==> src/rtl/fifo_rd_pkg.sv <==
`default_nettype none
// ============================================================================
// Module      : fifo_rd_pkg
// Description : Shared types and constants for the FIFO read-side stream
//               consumer (skid buffer occupancy encoding, stats width).
// Revision    : 1.0 - initial release
// ============================================================================
package fifo_rd_pkg;

    // Occupancy of the 2-entry skid buffer.
    typedef enum logic [1:0] {
        BUF_EMPTY = 2'd0,
        BUF_ONE   = 2'd1,
        BUF_TWO   = 2'd2
    } buf_state_t;

    // Width of the optional statistics counters.
    localparam int STATS_W = 32;

endpackage
`default_nettype wire

==> src/rtl/stream_skid2.sv <==
`default_nettype none
// ============================================================================
// Module      : stream_skid2
// Description : 2-entry skid register (head + spare). Outputs come only from
//               the head register, so nothing on the push side reaches the
//               outputs combinationally.
// Ports       : clk, rst       - clock, asynchronous active-high reset
//               push/push_data - write one entry (ignored when full)
//               pop            - consume the head entry (ignored when empty)
//               clr            - synchronous discard of both entries
//               head_data      - current head entry
//               valid          - head entry holds a word
//               full           - both entries occupied
// Revision    : 1.0 - initial release
// ============================================================================
module stream_skid2
    import fifo_rd_pkg::*;
#(
    parameter int W = 9
) (
    input  logic         clk,
    input  logic         rst,
    input  logic         push,
    input  logic [W-1:0] push_data,
    input  logic         pop,
    input  logic         clr,
    output logic [W-1:0] head_data,
    output logic         valid,
    output logic         full
);

    buf_state_t   r_state;
    buf_state_t   w_state_nxt;
    logic [W-1:0] r_head;
    logic [W-1:0] r_spare;
    logic [W-1:0] w_head_nxt;
    logic [W-1:0] w_spare_nxt;
    logic         w_pop;

    // A pop only means something when the head actually holds a word.
    assign w_pop = pop && (r_state != BUF_EMPTY);

    always_ff @(posedge clk or posedge rst) begin
        if (rst) begin
            r_state <= BUF_EMPTY;
            r_head  <= '0;
            r_spare <= '0;
        end else begin
            r_state <= w_state_nxt;
            r_head  <= w_head_nxt;
            r_spare <= w_spare_nxt;
        end
    end

    always_comb begin
        w_state_nxt = r_state;
        w_head_nxt  = r_head;
        w_spare_nxt = r_spare;
        if (clr) begin
            // Clear dominates both push and pop; stale data is left in place
            // because valid masks it.
            w_state_nxt = BUF_EMPTY;
        end else begin
            case (r_state)
                BUF_EMPTY: begin
                    if (push) begin
                        w_head_nxt  = push_data;
                        w_state_nxt = BUF_ONE;
                    end
                end
                BUF_ONE: begin
                    if (push && w_pop) begin
                        // Steady streaming: new word goes straight to head.
                        w_head_nxt = push_data;
                    end else if (push) begin
                        w_spare_nxt = push_data;
                        w_state_nxt = BUF_TWO;
                    end else if (w_pop) begin
                        w_state_nxt = BUF_EMPTY;
                    end
                end
                BUF_TWO: begin
                    if (w_pop) begin
                        w_head_nxt  = r_spare;
                        w_state_nxt = BUF_ONE;
                    end
                end
                default: begin
                    w_state_nxt = BUF_EMPTY;
                end
            endcase
        end
    end

    assign head_data = r_head;
    assign valid     = (r_state != BUF_EMPTY);
    assign full      = (r_state == BUF_TWO);

endmodule
`default_nettype wire

==> src/rtl/fifo_rd_stream.sv <==
`default_nettype none
// ============================================================================
// Module      : fifo_rd_stream
// Description : Read-side consumer for the dual-clock Gray-pointer FIFO.
//               Pops words via rinc/rempty/rdata and presents them as a
//               registered valid/ready stream with a last marker every
//               BURST_LEN beats. One word per rclk in steady state.
// Ports       : rclk, rrst      - read clock, asynchronous active-high reset
//               fifo_rdata      - FIFO read data (valid when !fifo_rempty)
//               fifo_rempty     - FIFO empty flag
//               fifo_rinc       - FIFO pop strobe
//               flush           - synchronous discard of buffer + burst position
//               m_data/m_valid/m_last/m_ready - downstream stream
//               beats_out, stall_cycles - optional statistics
// Options     : FIFO_RD_STREAM_STATS_EN adds beats_out (handshake count,
//               wrapping) and stall_cycles (valid && !ready cycles,
//               saturating); both cleared by flush.
// Revision    : 1.0 - initial release
// ============================================================================
module fifo_rd_stream
    import fifo_rd_pkg::*;
#(
    parameter int DSIZE     = 8,
    parameter int BURST_LEN = 4
) (
    input  logic               rclk,
    input  logic               rrst,
    input  logic [DSIZE-1:0]   fifo_rdata,
    input  logic               fifo_rempty,
    output logic               fifo_rinc,
    input  logic               flush,
    output logic [DSIZE-1:0]   m_data,
    output logic               m_valid,
    output logic               m_last,
    input  logic               m_ready
`ifdef FIFO_RD_STREAM_STATS_EN
    ,
    output logic [STATS_W-1:0] beats_out,
    output logic [STATS_W-1:0] stall_cycles
`endif
);

    localparam int BCW = (BURST_LEN > 1) ? $clog2(BURST_LEN) : 1;
    localparam logic [BCW-1:0] c_last_beat = BCW'(BURST_LEN - 1);

    logic [BCW-1:0] r_beat_cnt;
    logic           w_tag;
    logic           w_full;
    logic           w_valid;
    logic           w_hs;
    logic [DSIZE:0] w_head;

    // Pop strobe never looks at m_ready, keeping the downstream ready off the
    // FIFO pointer path. The spare entry absorbs the word popped in the cycle
    // a stall begins.
    assign fifo_rinc = !fifo_rempty && !w_full && !flush && !rrst;

    // Burst position is counted at the push side, so the tag travels with
    // the word through the skid buffer.
    assign w_tag = (r_beat_cnt == c_last_beat);
    assign w_hs  = w_valid && m_ready;

    always_ff @(posedge rclk or posedge rrst) begin
        if (rrst) begin
            r_beat_cnt <= '0;
        end else if (flush) begin
            r_beat_cnt <= '0;
        end else if (fifo_rinc) begin
            r_beat_cnt <= w_tag ? '0 : r_beat_cnt + BCW'(1);
        end
    end

    stream_skid2 #(
        .W (DSIZE + 1)
    ) u_skid (
        .clk       (rclk),
        .rst       (rrst),
        .push      (fifo_rinc),
        .push_data ({fifo_rdata, w_tag}),
        .pop       (w_hs),
        .clr       (flush),
        .head_data (w_head),
        .valid     (w_valid),
        .full      (w_full)
    );

    assign m_data  = w_head[DSIZE:1];
    assign m_valid = w_valid;
    assign m_last  = w_head[0] && w_valid;

`ifdef FIFO_RD_STREAM_STATS_EN
    logic [STATS_W-1:0] r_beats;
    logic [STATS_W-1:0] r_stalls;

    always_ff @(posedge rclk or posedge rrst) begin
        if (rrst) begin
            r_beats  <= '0;
            r_stalls <= '0;
        end else if (flush) begin
            r_beats  <= '0;
            r_stalls <= '0;
        end else begin
            if (w_hs) begin
                r_beats <= r_beats + STATS_W'(1);
            end
            if (w_valid && !m_ready && (r_stalls != '1)) begin
                r_stalls <= r_stalls + STATS_W'(1);
            end
        end
    end

    assign beats_out    = r_beats;
    assign stall_cycles = r_stalls;
`endif

endmodule
`default_nettype wire

==> config.mk <==
export PLATFORM = ihp-sg13g2
export DESIGN_NAME = fifo_rd_stream
export DESIGN_NICKNAME = d
export VERILOG_FILES = /design/src/rtl/fifo_rd_pkg.sv /design/src/rtl/stream_skid2.sv /design/src/rtl/fifo_rd_stream.sv
export SDC_FILE = /design/constraint.sdc
export NUM_CORES = 1
export LEC_CHECK = 0
export BUFFER_PORTS_ARGS = -buffer_cell sg13g2_buf_4
export CAP_MARGIN = 25
export CORE_UTILIZATION = 46
export DETAILED_ROUTE_END_ITERATION = 12
export GPL_ROUTABILITY_DRIVEN = 0
export PLACE_DENSITY = 0.72
export SYNTH_ARGS = -nofsm -noshare
export SYNTH_HDL_FRONTEND = slang
export SYNTH_HIERARCHICAL = 1
export SYNTH_SLANG_ARGS = --single-unit
==> constraint.sdc <==
create_clock -name rclk -period 1.95 [get_ports rclk]
set_input_delay 0.39 -clock rclk [delete_from_list [all_inputs] [get_ports rclk]]
set_output_delay 0.39 -clock rclk [all_outputs]
set_load 0.02 [all_outputs]
==> ihp-sg13g2_excerpts/config.mk <==
# Some lines of ihp-sg13g2/config.mk
# A value set with ?= is a default, which the design's own settings replace.
export DONT_USE_CELLS += \
sg13g2_lgcp_1 \
sg13g2_sighold \
sg13g2_slgcp_1 \
sg13g2_dfrbp_2
export IO_PLACER_V ?= Metal2
export IO_PLACER_H ?= Metal3
export CORE_MARGIN ?= 17.5
export PLACE_DENSITY ?= 0.65
export MIN_ROUTING_LAYER    ?= Metal2
export MAX_ROUTING_LAYER    ?= Metal5
==> ihp-sg13g2_excerpts/tech.lef <==
# Some lines of ihp-sg13g2/lef/sg13g2_tech.lef
LAYER Metal1
  TYPE ROUTING ;
  DIRECTION HORIZONTAL ;
  PITCH 0.42 ;
  WIDTH 0.16 ;
END Metal1
LAYER Metal2
  TYPE ROUTING ;
  DIRECTION VERTICAL ;
  PITCH 0.48 ;
  WIDTH 0.20 ;
END Metal2
LAYER Metal3
  TYPE ROUTING ;
  DIRECTION HORIZONTAL ;
  PITCH 0.42 ;
  WIDTH 0.20 ;
END Metal3
LAYER Metal4
  TYPE ROUTING ;
  DIRECTION VERTICAL ;
  PITCH 0.48 ;
  WIDTH 0.20 ;
END Metal4
LAYER Metal5
  TYPE ROUTING ;
  DIRECTION HORIZONTAL ;
  PITCH 0.42 ;
  WIDTH 0.20 ;
END Metal5
# Some lines of ihp-sg13g2/lef/sg13g2_stdcell.lef
SITE CoreSite
  CLASS CORE ;
  SIZE 0.48 BY 3.78 ;
END CoreSite
==> ihp-sg13g2_excerpts/setRC.tcl <==
# Some lines of ihp-sg13g2/setRC.tcl
# kohm/um and pF/um, for estimates until the routed wires are extracted.
set_layer_rc -layer Metal2 -resistance 2.53519E-03 -capacitance 1.69121E-04
set_layer_rc -layer Metal3 -resistance 1.54329E-03 -capacitance 1.82832E-04
set_layer_rc -layer Metal4 -resistance 6.31424E-04 -capacitance 1.66454E-04
set_layer_rc -layer Metal5 -resistance 6.84051E-04 -capacitance 8.57431E-05
set_wire_rc -signal -resistance 2.07259E-03 -capacitance 1.73072E-04
set_wire_rc -clock -resistance 2.48603E-03 -capacitance 1.44812E-04
==> ihp-sg13g2_excerpts/cells.lib <==
/* Excerpt of the cell library that the flow read, with its values unchanged. Cells: for some kinds
   of gate, the type with the most total area after synthesis of the first run. It also covers part
   of the worst setup path after layout of the first run. Some of that path's arcs have their delay
   table, in full. The other tables are samples, cut to their first index points. Other cells,
   attributes and tables are omitted. */
/* ihp-sg13g2/lib/sg13g2_stdcell_typ_1p20V_25C.lib */
library (sg13g2_stdcell_typ_1p20V_25C) {
  delay_model : table_lookup;
  capacitive_load_unit (1,pf);
  leakage_power_unit : "1pW";
  time_unit : "1ns";
  voltage_unit : "1V";
  nom_temperature : 25;
  nom_voltage : 1.2;
  operating_conditions (sg13g2_stdcell_typ_1p20V_25C) {
    process : 1;
    temperature : 25;
    voltage : 1.2;
  }
  lu_table_template (TIMING_DELAY_7x7ds1) {
    variable_1 : input_net_transition;
    variable_2 : total_output_net_capacitance;
  }
  power_lut_template (passive_POWER_7x1ds1) {
    variable_1 : input_transition_time;
  }
  cell (sg13g2_a21oi_2) {
    area : 14.5152;
    pin (Y) {
      direction : "output";
      function : "!((A1*A2)+B1)";
      timing () {
        related_pin : "A1";
        timing_sense : negative_unate;
        timing_type : combinational;
        cell_rise (TIMING_DELAY_7x7ds1) {
          index_1 ("0.0186, 0.0966, 0.174, 0.3294, 0.6408, 1.263, 2.5074");
          index_2 ("0.001, 0.0468, 0.078, 0.1296, 0.216, 0.36, 0.6");
          values ( \
            "0.0426892, 0.17852, 0.269002, 0.418546, 0.668609, 1.08553, 1.78121", \
            "0.0672979, 0.210893, 0.301835, 0.45173, 0.702437, 1.11971, 1.81559", \
            "0.0802396, 0.238021, 0.330107, 0.480263, 0.7311, 1.14825, 1.84389", \
            "0.0951889, 0.285704, 0.384, 0.537452, 0.789222, 1.20678, 1.90207", \
            "0.110399, 0.361723, 0.476112, 0.64425, 0.905577, 1.32634, 2.02224", \
            "0.124845, 0.46811, 0.612654, 0.813549, 1.10723, 1.55231, 2.25791", \
            "0.1438, 0.608124, 0.804323, 1.06648, 1.4228, 1.93615, 2.69882" \
          );
        }
      }
    }
    pin (A1) {
      direction : "input";
      capacitance : 0.00581304;
    }
    pin (A2) {
      direction : "input";
      capacitance : 0.00608028;
    }
    pin (B1) {
      direction : "input";
      capacitance : 0.00564011;
    }
  }
  cell (sg13g2_and2_1) {
    area : 9.072;
    cell_leakage_power : 137.61;
    pin (X) {
      direction : "output";
      function : "(A*B)";
    }
    pin (A) {
      direction : "input";
      capacitance : 0.00254256;
    }
    pin (B) {
      direction : "input";
      capacitance : 0.00253612;
    }
  }
  cell (sg13g2_dfrbpq_1) {
    area : 48.9888;
    cell_leakage_power : 510.516;
    pin (Q) {
      direction : "output";
      function : "IQ";
      timing () {
        related_pin : "CLK";
        timing_sense : non_unate;
        timing_type : rising_edge;
        cell_rise (TIMING_DELAY_7x7ds1) {
          index_1 ("0.0186, 0.0966, 0.174, 0.3294, 0.6408, 1.263, 2.5074");
          index_2 ("0.001, 0.0234, 0.039, 0.0648, 0.108, 0.18, 0.3");
          values ( \
            "0.156312, 0.221556, 0.264872, 0.336742, 0.456284, 0.655461, 0.98727", \
            "0.193883, 0.259702, 0.303134, 0.374646, 0.494267, 0.693571, 1.02603", \
            "0.219552, 0.28525, 0.328671, 0.400172, 0.519756, 0.718981, 1.05283", \
            "0.258003, 0.323679, 0.367198, 0.438686, 0.558207, 0.75734, 1.0894", \
            "0.313349, 0.378983, 0.422406, 0.494019, 0.613563, 0.812697, 1.14462", \
            "0.389671, 0.455303, 0.498808, 0.570266, 0.689911, 0.889149, 1.22102", \
            "0.492522, 0.55849, 0.601935, 0.673454, 0.793027, 0.992345, 1.32417" \
          );
        }
      }
    }
    pin (CLK) {
      direction : "input";
      capacitance : 0.00276968;
      internal_power () {
        rise_power (passive_POWER_7x1ds1) {
          index_1 ("0.0186, 0.0966");
          values ( \
            "0.0110468, 0.0106605" \
          );
        }
      }
    }
    pin (D) {
      direction : "input";
      capacitance : 0.00141962;
    }
    pin (RESET_B) {
      direction : "input";
      capacitance : 0.00508666;
    }
    ff (IQ,IQN) {
      clear : "RESET_B'";
      clocked_on : "CLK";
      next_state : "D";
    }
  }
  cell (sg13g2_mux2_1) {
    area : 18.144;
    cell_leakage_power : 246.339;
    pin (X) {
      direction : "output";
      function : "(!S*A0)+(S*A1)";
    }
    pin (A0) {
      direction : "input";
      capacitance : 0.00278055;
    }
    pin (A1) {
      direction : "input";
      capacitance : 0.00288461;
    }
    pin (S) {
      direction : "input";
      capacitance : 0.00505031;
    }
  }
  cell (sg13g2_nor3_2) {
    area : 16.3296;
    pin (Y) {
      direction : "output";
      function : "!(A+B+C)";
      timing () {
        related_pin : "A";
        timing_sense : negative_unate;
        timing_type : combinational;
        cell_rise (TIMING_DELAY_7x7ds1) {
          index_1 ("0.0186, 0.0966, 0.174, 0.3294, 0.6408, 1.263, 2.5074");
          index_2 ("0.001, 0.0468, 0.078, 0.1296, 0.216, 0.36, 0.6");
          values ( \
            "0.0698204, 0.274513, 0.411829, 0.638429, 1.01783, 1.65016, 2.70379", \
            "0.0948904, 0.301871, 0.439684, 0.66699, 1.04692, 1.67923, 2.73304", \
            "0.109775, 0.323608, 0.461461, 0.688967, 1.06903, 1.70201, 2.75691", \
            "0.128533, 0.362803, 0.502901, 0.731004, 1.11134, 1.74478, 2.79978", \
            "0.149125, 0.428172, 0.57874, 0.814054, 1.19694, 1.83053, 2.88534", \
            "0.168562, 0.527175, 0.698296, 0.957682, 1.35908, 2.00138, 3.05584", \
            "0.199321, 0.666973, 0.881741, 1.18385, 1.63132, 2.31513, 3.39595" \
          );
        }
      }
    }
    pin (A) {
      direction : "input";
      capacitance : 0.00575969;
    }
    pin (B) {
      direction : "input";
      capacitance : 0.0057518;
    }
    pin (C) {
      direction : "input";
      capacitance : 0.00557185;
    }
  }
}
### The excerpt's cells in the synthesized netlist of the first run

Cells by type
* dfrbpq_1: number 22, area of all instances 1077.8 um2
* mux2_1: number 28, area of all instances 508.0 um2
* and2_1: number 5, area of all instances 45.4 um2
* nor3_2: number 1, area of all instances 16.3 um2
* a21oi_2: number 1, area of all instances 14.5 um2
* types not in the excerpt (13): number 26, area of all instances 239.5 um2
* all cells: number 83, area of all instances 1901.5 um2

### Slew, load and delay along the final worst setup path of the first run

With extracted wires. A load is pins plus wire; the timer also models wire resistance, so a delay can differ from the table's value at that load.

* path type: reg-to-reg
* clock arrival at the launching flip-flop: 0.1982 ns

Arc by arc
* dfrbpq_1: pins CLK -> Q, transitions rise -> rise, input wire delay 0.0000 ns, input slew 0.0704 ns, output load 0.0144 pF, arc delay 0.2206 ns, arrival at the output 0.4188 ns
* inv_1: pins A -> Y, transitions rise -> fall, input wire delay 0.0001 ns, input slew 0.0671 ns, output load 0.0081 pF, arc delay 0.0538 ns, arrival at the output 0.4726 ns
* nand2_1: pins A -> Y, transitions fall -> rise, input wire delay 0.0000 ns, input slew 0.0389 ns, output load 0.0354 pF, arc delay 0.1313 ns, arrival at the output 0.6040 ns
* inv_1: pins A -> Y, transitions rise -> fall, input wire delay 0.0003 ns, input slew 0.1557 ns, output load 0.0069 pF, arc delay 0.0730 ns, arrival at the output 0.6772 ns
* nor3_2: pins A -> Y, transitions fall -> rise, input wire delay 0.0001 ns, input slew 0.0503 ns, output load 0.0166 pF, arc delay 0.1502 ns, arrival at the output 0.8276 ns
* nor2b_2: pins B_N -> Y, transitions rise -> rise, input wire delay 0.0001 ns, input slew 0.1349 ns, output load 0.0157 pF, arc delay 0.1726 ns, arrival at the output 1.0003 ns
* nor2b_2: pins B_N -> Y, transitions rise -> rise, input wire delay 0.0001 ns, input slew 0.0819 ns, output load 0.0132 pF, arc delay 0.1453 ns, arrival at the output 1.1457 ns
* o21ai_1: pins A1 -> Y, transitions rise -> fall, input wire delay 0.0001 ns, input slew 0.0776 ns, output load 0.0117 pF, arc delay 0.1151 ns, arrival at the output 1.2608 ns
* a21oi_2: pins A1 -> Y, transitions fall -> rise, input wire delay 0.0001 ns, input slew 0.0883 ns, output load 0.0399 pF, arc delay 0.1856 ns, arrival at the output 1.4466 ns
* buf_1: pins A -> X, transitions rise -> rise, input wire delay 0.0003 ns, input slew 0.1859 ns, output load 0.0247 pF, arc delay 0.1766 ns, arrival at the output 1.6235 ns
* mux2_1: pins S -> X, transitions rise -> fall, input wire delay 0.0003 ns, input slew 0.1075 ns, output load 0.0049 pF, arc delay 0.1864 ns, arrival at the output 1.8102 ns

* arrival time: 1.8102 ns
* required time: 2.0285 ns
* path slack: 0.2183 ns

==> impl_metrics.toml, run 1 <==
[run_status]
status = "finished, final reports clean"

[floorplanning]
core_um2 = 3860
die_w_um = 99.3
taps = 0
die-area_um2 = 9860
initial_core_util = 0.492
rows = 16
die_h_um = 99.3
ioPinCount = 24

[cells_and_area]
antennaDiodeCount = 0
fin_area_um2 = 2290
regArea_um2 = 1080
fin_nets = 129
area_growth_pct = 20.5
nFillCells = 190
drive_above_1_share = 0.284
multi_input_area_um2 = 758

[drt]
vias = 662
drt_iter0_drc = 16
drt_first_pass_iters = 4
drt_wl_total_um = 3070
wl_metal4_um = 43
route.metal3.wl_um = 1280
postRouteAntennaNets = 0
routedWlPerCell_um = 26.5
drc = 0
via_per_inst = 5.71
drt-metal2-wl_um = 1740

[cts]
h-tree-depth = 2
cts_made_buffers = 5
cts_sinks = 22
cts_setup_buffers = 0
cts_tree = "built"
clk_path_buf_depth = 2
insertion_delay_ns = 0.20
clock-root-buffer = "buf_2"
clkSlewWorstSetupHoldPaths_ns = 0.07

[synthesis]
syn_area_um2 = 1900
synth_cell_type_count = 18
yosys_warnings = 4
ys_ff_latch = 22
synth.area.top_cells = "dfrbpq_1 (57%), mux2_1 (27%), and2_1 (2.4%)"
ys_seq_area_frac = 0.567
yosysMostFrequentCell = "mux2_1"
syn_avg_cell_area_um2 = 22.9
syn_nets = 96
synth_commonest_cells = "mux2_1 (28), dfrbpq_1 (22), and2_1 (5), inv_1 (4), nor2_1 (4)"
synth.top_cell.area_share = 0.567
syn_inst = 83
synth_flop_cell = "dfrbpq_1"
yosys.area.top_type = "dfrbpq_1"

[timing]
setup_tns_ns = 0
hold_violations = 0
relSlewSlack = 0.910
tightest_slew_ns = 0.225
min_period_ns = 1.73
maxSlewViolCount = 0
fmax_mhz = 577
rsz0062_at_grt = "no"
setup_viol = 0
finClkSkew_ns = 0.00970
period_share = 0.888
drv_fanout = 0
setup_ws_ns = 0.218

[power]
vdd_drop_max_mv = 3.24
p_per_area_nw_per_um2 = 455
cellLeakagePower_nw = 115

[place]
portBuffers = 23
placed_area_um2 = 2230
dp_hpwl_um = 2400
dp_slack_ns = 0.206

[setup_path]
crit_slowest_cell = "dfrbpq_1"
start_kind = "flip-flop"
worstSetupPathType = "reg2reg"
required_ns = 2.03
slowest_delay_ns = 0.22
cp-end-kind = "flip-flop"
critical_path.max_fanout = 6
cp_data_arrival_time_ns = 1.81
crit_chain = "inv_1 -> nand2_1 -> inv_1 -> nor3_2 -> nor2b_2 -> nor2b_2 -> o21ai_1 -> a21oi_2 -> buf_1 -> mux2_1"

[grt]
grt_start_max_net_pins = 9
antenna_found_initial = 0
grt_pass1_wl_um = 4840
grt_pass1_vias = 742
overflow = 0
grt_use_total = 0.0475

[run]
cap_viol_max_count = 0

[hold_path]
min_path_type = "reg2reg"
per-stage QoR:
stage | hold WS (ns) | cells | util | power (W)
global placement | 0.308 | 109 | 0.578 | 0.000902
detailed placement | 0.309 | 109 | 0.578 | 0.000906
global route | 0.326 | 116 | 0.594 | 0.00108
CTS | 0.330 | 116 | 0.593 | 0.00105
finish | 0.327 | 116 | 0.594 | 0.00104
floorplan | 0.298 | 83 | - | 0.000815
critical path, delay by kind of cell (launching register included):
family / cells / cell delay, ns
flops: 1 / 0.22
buf+inv: 3 / 0.30
simple gates: 4 / 0.60
mux: 1 / 0.19
compound gates: 2 / 0.31
sequential cells by signal (all words and copies together) (netlist names):
signal,flops
u_skid/head_data,9
r_beat_cnt,2
u_skid/r_spare,9
u_skid/r_state,2
layer usage:
metal	vias up	global-route usage	part of all wire
Metal5	-	0	0
Metal2	294	0.126	0.57
Metal1	362	-	-
Metal3	6	0.0713	0.42
Metal4	0	0	0.014
kinds of logic (layout without fill, tap and decap cells):
group,count (synthesis),count (layout),share of synthesized area
compound gates,5,5,0.0267
xor+xnor,1,1,0.00763
buf+inv,7,40,0.0363
flops,22,22,0.567
simple gates,20,20,0.0954
mux,28,28,0.267
where the power goes:
| group | total (W) | switching [W] | internal, W |
|---|---|---|---|
| sequential | 0.000726 | 0.0000274 | 0.000699 |
| clock | 0.000149 | 0.0000944 | 0.0000544 |
| combinational | 0.000166 | 0.0000668 | 0.0000997 |
final timing paths:
| kind | start | end | slack [ns] | depth (start not counted) |
|---|---|---|---|---|
| max | u_skid/r_state[0]$_DFFE_PP0P_ | u_skid/head_data[4]$_DFFE_PP0P_ | 0.22 | 10 |
| min | u_skid/head_data[1]$_DFFE_PP0P_ | u_skid/head_data[1]$_DFFE_PP0P_ | 0.33 | 1 |
| max reg2reg | u_skid/r_state[0]$_DFFE_PP0P_ | u_skid/head_data[4]$_DFFE_PP0P_ | 0.22 | 10 |
| min reg2reg | u_skid/head_data[1]$_DFFE_PP0P_ | u_skid/head_data[1]$_DFFE_PP0P_ | 0.33 | 1 |
| max in group asynchronous | rrst | u_skid/r_spare[5]$_DFFE_PP0P_ | 1.07 | 3 |
| min in group asynchronous | rrst | r_beat_cnt[0]$_DFFE_PP0P_ | 0.42 | 2 |
layout make-up:
class                      count  area share
sequential                    22       0.470
clock inverter                 2     0.00475
inverter                       4     0.00950
timing repair buffer          29       0.165
multi-input combinational     54       0.331
clock buffer                   5      0.0198
cells in the final DEF (no fill, tap or decap), drive strengths merged:
cell | netlist | layout
buf | 3 | 34
mux2 | 28 | 28
nor2b | 4 | 4
dfrbpq | 22 | 22
inv | 4 | 6
nor2 | 4 | 4
a21oi | 3 | 3
nor3 | 1 | 1
o21ai | 2 | 2
xnor2 | 1 | 1
or2 | 2 | 2
and2 | 5 | 5
nand2 | 4 | 4
timing repair:
action                                  in CTS  in global routing
hold buffers                                 0                  0
gates resized for setup                      0                  1
endpoints found under the setup margin       0                  1
(Power assumes the default switching activity.)
==> run 2: changes to the inputs <==
--- a/config.mk
+++ b/config.mk
@@ -7,10 +7,10 @@
 export LEC_CHECK = 0
 export BUFFER_PORTS_ARGS = -buffer_cell sg13g2_buf_4
 export CAP_MARGIN = 25
-export CORE_UTILIZATION = 46
+export CORE_UTILIZATION = 30
 export DETAILED_ROUTE_END_ITERATION = 12
 export GPL_ROUTABILITY_DRIVEN = 0
-export PLACE_DENSITY = 0.72
+export PLACE_DENSITY = 0.51
 export SYNTH_ARGS = -nofsm -noshare
 export SYNTH_HDL_FRONTEND = slang
 export SYNTH_HIERARCHICAL = 1
==> constraint.sdc (replaced) <==
create_clock -name rclk -period 2.1 [get_ports rclk]
set_input_delay 0.42 -clock rclk [delete_from_list [all_inputs] [get_ports rclk]]
set_output_delay 0.42 -clock rclk [all_outputs]
set_load 0.02 [all_outputs]
==> run 2 against run 1 <==
Effect of this change:
- global-route usage decreased by 1.3 points
- die area increased by 33%
- highest routed layer unchanged
- power decreased by 3.2%
- clock-buffer cell count unchanged
- clock power increased by 21%
- non-clock buffer count unchanged
==> impl_metrics.toml, run 2 (synthesis gave the netlist of run 1 again) <==
[cts]
clk_path_buf_depth = 2
h-tree-depth = 2
clkSlewWorstSetupHoldPaths_ns = 0.04
cts_hold_buf = 0
cts_sinks = 22
insertion_delay_ns = 0.19
cts_setup_buffers = 0
cts_made_buffers = 5
cts_tree = "built"
post_cts_resized = 0
clock-root-buffer = "buf_4"

[run_status]
status = "finished, final reports clean"

[timing]
finClkSkew_ns = 0.00270
hold_violations = 0
min_period_ns = 1.71
relSlewSlack = 0.906
period_share = 0.812
setup_ws_ns = 0.395
rsz0062_at_grt = "no"
drv_fanout = 0
fmax_mhz = 586
maxSlewViolCount = 0
setup_tns_ns = 0
setup_viol = 0
tightest_slew_ns = 0.235

[grt]
overflow = 0
grt_use_total = 0.0342
grt_pass1_vias = 746
antenna_found_initial = 0
grt_pass1_wl_um = 4670
grt_start_max_net_pins = 9

[drt]
vias = 656
drc = 0
drt_first_pass_iters = 2
postRouteAntennaNets = 0
routedWlPerCell_um = 25.3
via_per_inst = 5.66
drt_iter0_drc = 25
drt_wl_total_um = 2930

[setup_path]
start_kind = "flip-flop"
cp_data_arrival_time_ns = 1.78
slowest_delay_ns = 0.22
required_ns = 2.17
critPathLaunch = "u_skid/r_state[0]$_DFFE_PP0P_"
worstSetupPathType = "reg2reg"
r2r-start = "u_skid/r_state[0]$_DFFE_PP0P_"
critPathBufInv = 3
critical_path.max_fanout = 6
crit_slowest_cell = "dfrbpq_1"
path_common_cell = "inv_1"
cp-end-kind = "flip-flop"
crit_chain = "inv_1 -> nand2_1 -> inv_1 -> nor3_2 -> nor2b_1 -> nor2b_2 -> o21ai_1 -> a21oi_2 -> buf_2 -> mux2_1"
crit_family = "simple AND/OR/NAND/NOR gates"

[cells_and_area]
mostFrequentLayoutCells = "mux2_1 (28), buf_4 (28), dfrbpq_1 (22)"
antennaDiodeCount = 0
final_util = 0.387
drive_above_1_share = 0.284
nFillCells = 374
fin_nets = 129
instances_no_fill = 116
area_growth_pct = 21.9

[place]
dp_hpwl_um = 2340
portBuffers = 23
dp_slack_ns = 0.395
dp_cells = 109

[power]
cellLeakagePower_nw = 242
vdd_drop_max_mv = 2.72
p_per_area_nw_per_um2 = 435

[floorplanning]
rows = 20
die_h_um = 115
ioPinCount = 24
taps = 0
core_um2 = 5990
die_w_um = 115
initial_core_util = 0.318
die-area_um2 = 13100

[hold_path]
worstHoldStart = "u_skid/head_data[1]$_DFFE_PP0P_"
min_path_type = "reg2reg"

[run]
cap_viol_max_count = 0
## run 2: changes by cell type in the layout (fill, tap and decap cells not counted)
cell / before / now
buf_1: 6 / 5
buf_2: 5 / 1
buf_4: 23 / 28
nor2b_1: 2 / 3
nor2b_2: 2 / 1
## run 2: cell type report
class / instances / area, um^2 / area share
clock buffer: 5 / 72.6 / 0.0313
sequential: 22 / 1080 / 0.465
clock inverter: 2 / 10.9 / 0.00470
timing repair buffer: 29 / 379 / 0.164
multi-input combinational: 54 / 755 / 0.326
inverter: 4 / 21.8 / 0.00940
## run 2: power breakdown
group          switching (W)  internal [W]  total (W)
clock network      0.0000894     0.0000905   0.000180
registers          0.0000221      0.000653   0.000675
logic              0.0000606     0.0000924   0.000153
## run 2: worst paths after layout
| kind | endpoint | slack (ns) | depth (start not counted) |
|---|---|---|---|
| setup / recovery | u_skid/head_data[7]$_DFFE_PP0P_ | 0.39 | 10 |
| hold reg to reg | u_skid/head_data[1]$_DFFE_PP0P_ | 0.32 | 1 |
| hold / removal | u_skid/head_data[1]$_DFFE_PP0P_ | 0.32 | 1 |
| min in group asynchronous | r_beat_cnt[0]$_DFFE_PP0P_ | 0.46 | 2 |
| setup reg to reg | u_skid/head_data[7]$_DFFE_PP0P_ | 0.39 | 10 |
| max in group asynchronous | u_skid/head_data[0]$_DFFE_PP0P_ | 1.19 | 3 |
## run 2: per-layer routing
| layer | wire length (um) | GRT usage |
|---|---|---|
| Metal5 | 0 | 0 |
| Metal4 | 1 | 0 |
| Metal3 | 1640 | 0.0649 |
| Metal2 | 1290 | 0.0726 |
## run 2: stage by stage
stage / instance area (um^2) / total power (W) / hold slack (ns)
global route: 2320 / 0.00105 / 0.332
global placement: 2230 / 0.000839 / 0.308
detailed placement: 2230 / 0.000840 / 0.310
finish: 2320 / 0.00101 / 0.322
CTS: 2320 / 0.00102 / 0.323
floorplan: 1900 / 0.000757 / 0.298
==> run 3: changes to the inputs <==
--- a/config.mk
+++ b/config.mk
@@ -5,12 +5,13 @@
 export SDC_FILE = /design/constraint.sdc
 export NUM_CORES = 1
 export LEC_CHECK = 0
+export ABC_AREA = 1
 export BUFFER_PORTS_ARGS = -buffer_cell sg13g2_buf_4
 export CAP_MARGIN = 25
 export CORE_UTILIZATION = 30
 export DETAILED_ROUTE_END_ITERATION = 12
 export GPL_ROUTABILITY_DRIVEN = 0
-export PLACE_DENSITY = 0.51
+export PLACE_DENSITY = 0.5
 export SYNTH_ARGS = -nofsm -noshare
 export SYNTH_HDL_FRONTEND = slang
 export SYNTH_HIERARCHICAL = 1
==> constraint.sdc (replaced) <==
create_clock -name rclk -period 1.6 [get_ports rclk]
set_input_delay 0.32 -clock rclk [delete_from_list [all_inputs] [get_ports rclk]]
set_output_delay 0.32 -clock rclk [all_outputs]
set_load 0.02 [all_outputs]
==> run 3 against run 2 <==
Effect of this change:
- sequential cell count unchanged
- routed wire length increased by 27%
- first-iteration DRC count decreased by 16%
- critical path type unchanged
- power increased by 66%
==> impl_metrics.toml, run 3 <==
[run_status]
status = "finished, final reports clean"

[drt]
drt-metal2-wl_um = 2010
routedWlPerCell_um = 19.7
drt_wl_total_um = 3710
route.metal3.wl_um = 1690
drt_first_pass_iters = 3
drc = 0
drt_iter0_drc = 21
via_per_inst = 5.36
wl_metal4_um = 4
postRouteAntennaNets = 0
vias = 1007

[cts]
post_cts_resized = 0
cts_sinks = 22
insertion_delay_ns = 0.19
cts_setup_buffers = 0
cts_hold_buf = 0
clock-root-buffer = "buf_4"
clkSlewWorstSetupHoldPaths_ns = 0.04
cts_made_buffers = 5
clk_path_buf_depth = 2
h-tree-depth = 2
cts_tree = "built"

[timing]
drv_fanout = 0
min_period_ns = 1.35
rsz0062_at_grt = "no"
setup_tns_ns = 0
period_share = 0.841
tightest_slew_ns = 0.245
finClkSkew_ns = 0.00141
setup_ws_ns = 0.255
fmax_mhz = 743
setup_viol = 0
maxSlewViolCount = 0
relSlewSlack = 0.902
whs_ns = 0.292
hold_violations = 0

[grt]
grt_pass1_wl_um = 6010
antenna_found_initial = 0
grt_use_total = 0.0383
grt_pass1_vias = 1081
overflow = 0
grt_start_max_net_pins = 9

[setup_path]
crit_slowest_cell = "dfrbpq_1"
cp-end-kind = "flip-flop"
required_ns = 1.67
start_kind = "flip-flop"
worstSetupPathType = "reg2reg"
critical_path.max_fanout = 8
critPathBufInv = 4
crit_family = "simple AND/OR/NAND/NOR gates"
slowest_delay_ns = 0.24
cp_data_arrival_time_ns = 1.42
crit_chain = "inv_4 -> nand2_2 -> inv_2 -> nor2_2 -> nand2_2 -> inv_2 -> nor2_2 -> o21ai_1 -> buf_1 -> nand3_1 -> nand2_1"

[cells_and_area]
fin_nets = 201
instances_no_fill = 188
final_util = 0.367
layout_commonest_cell = "nand2_1"
area_growth_pct = 18.4
mostFrequentLayoutCells = "nand2_1 (39), buf_4 (28), inv_1 (22), dfrbpq_1 (22), nand3_1 (13)"
nFillCells = 484
antennaDiodeCount = 0
drive_above_1_share = 0.234

[synthesis]
yosys_warnings = 4
synth_commonest_cells = "nand2_1 (39), dfrbpq_1 (22), inv_1 (20), nand3_1 (13)"
yosys.area.top_type = "dfrbpq_1"
synth_flop_cell = "dfrbpq_1"
syn_nets = 166
ys_ff_latch = 22
syn_inst = 153
yosysMostFrequentCell = "nand2_1"
synth_cell_type_count = 18
synth.area.top_cells = "dfrbpq_1 (50%), nand2_1 (13%), nand3_1 (5.4%)"
syn_area_um2 = 2180
ys_seq_area_frac = 0.495
synth.top_cell.area_share = 0.495
syn_avg_cell_area_um2 = 14.2

[floorplanning]
initial_core_util = 0.310
die_h_um = 120
core_um2 = 7030
taps = 0
die_w_um = 120
rows = 22
die-area_um2 = 14400
ioPinCount = 24

[place]
dp_slack_ns = 0.265
portBuffers = 23
dp_hpwl_um = 3030
dp_cells = 181

[hold_path]
min_path_type = "reg2reg"

[power]
vdd_drop_max_mv = 9.94
cellLeakagePower_nw = 286
p_per_area_nw_per_um2 = 651

[run]
cap_viol_max_count = 0
run 3: changes by cell type in the layout (fill, tap and decap cells not counted), sizes merged, moves of 5 or more:
cell / previous run / this run
o21ai: 2 / 11
a21oi: 3 / 10
nand2: 4 / 45
nand3: 0 / 13
mux2: 28 / 0
nor2: 4 / 16
inv: 6 / 26
buf: 34 / 39
and2: 5 / 0
run 3: cells by family after synthesis:
| logic type | Yosys count | synth area share |
|---|---|---|
| buffers and inverters | 30 | 0.109 |
| and+or+nand+nor | 79 | 0.301 |
| xor gates and xnor gates | 1 | 0.00667 |
| AOI/OAI and AO/OA | 21 | 0.0876 |
| DFF | 22 | 0.495 |
run 3: final timing paths:
kind                                                  from                         endpoint  slack, ns  cells after the start
setup / recovery             u_skid/r_state[0]$_DFFE_PP0P_  u_skid/head_data[2]$_DFFE_PP0P_       0.25                     11
hold / removal             u_skid/head_data[2]$_DFFE_PP0P_  u_skid/head_data[2]$_DFFE_PP0P_       0.29                      2
setup reg to reg             u_skid/r_state[0]$_DFFE_PP0P_  u_skid/head_data[2]$_DFFE_PP0P_       0.25                     11
hold reg to reg            u_skid/head_data[2]$_DFFE_PP0P_  u_skid/head_data[2]$_DFFE_PP0P_       0.29                      2
max in group asynchronous                             rrst    u_skid/r_spare[4]$_DFFE_PP0P_       0.81                      3
min in group asynchronous                             rrst        r_beat_cnt[1]$_DFFE_PP0P_       0.35                      2
run 3: report_power, final:
part / internal [W] / total (W) / switching (W)
combinational: 0.000185 / 0.000398 / 0.000214
clock: 0.000119 / 0.000246 / 0.000127
sequential: 0.000983 / 0.00103 / 0.0000495
total: 0.00129 / 0.00168 / 0.000390
run 3: stage by stage:
step	cell area, um^2	total power, W
after CTS	2580	0.00170
after global routing	2580	0.00177
after detailed placement	2490	0.00145
after floorplan	2180	0.00126
final	2580	0.00168
after global placement	2490	0.00144
run 3: tightest hold or removal path, cell delays in order, from the launching register on:
cell and delay (ns):
dfrbpq_1 0.18, nand2_1 0.04, nand2_1 0.04
run 3: final cells by class:
| cell class | instances | area, um^2 | share of cell area |
|---|---|---|---|
| inverter | 24 | 142 | 0.0549 |
| clock buffer | 5 | 72.6 | 0.0282 |
| sequential | 22 | 1080 | 0.418 |
| timing repair buffer | 34 | 414 | 0.161 |
| clock inverter | 2 | 10.9 | 0.00423 |
| multi-input combinational | 101 | 860 | 0.334 |
run 3: metal layers:
metal   track usage  vias up  part of all wire
Metal1            -      562                 -
Metal2       0.0901      443              0.54
Metal3       0.0659        2              0.46
Metal4            0        0            0.0011
Metal5            0        -                 0
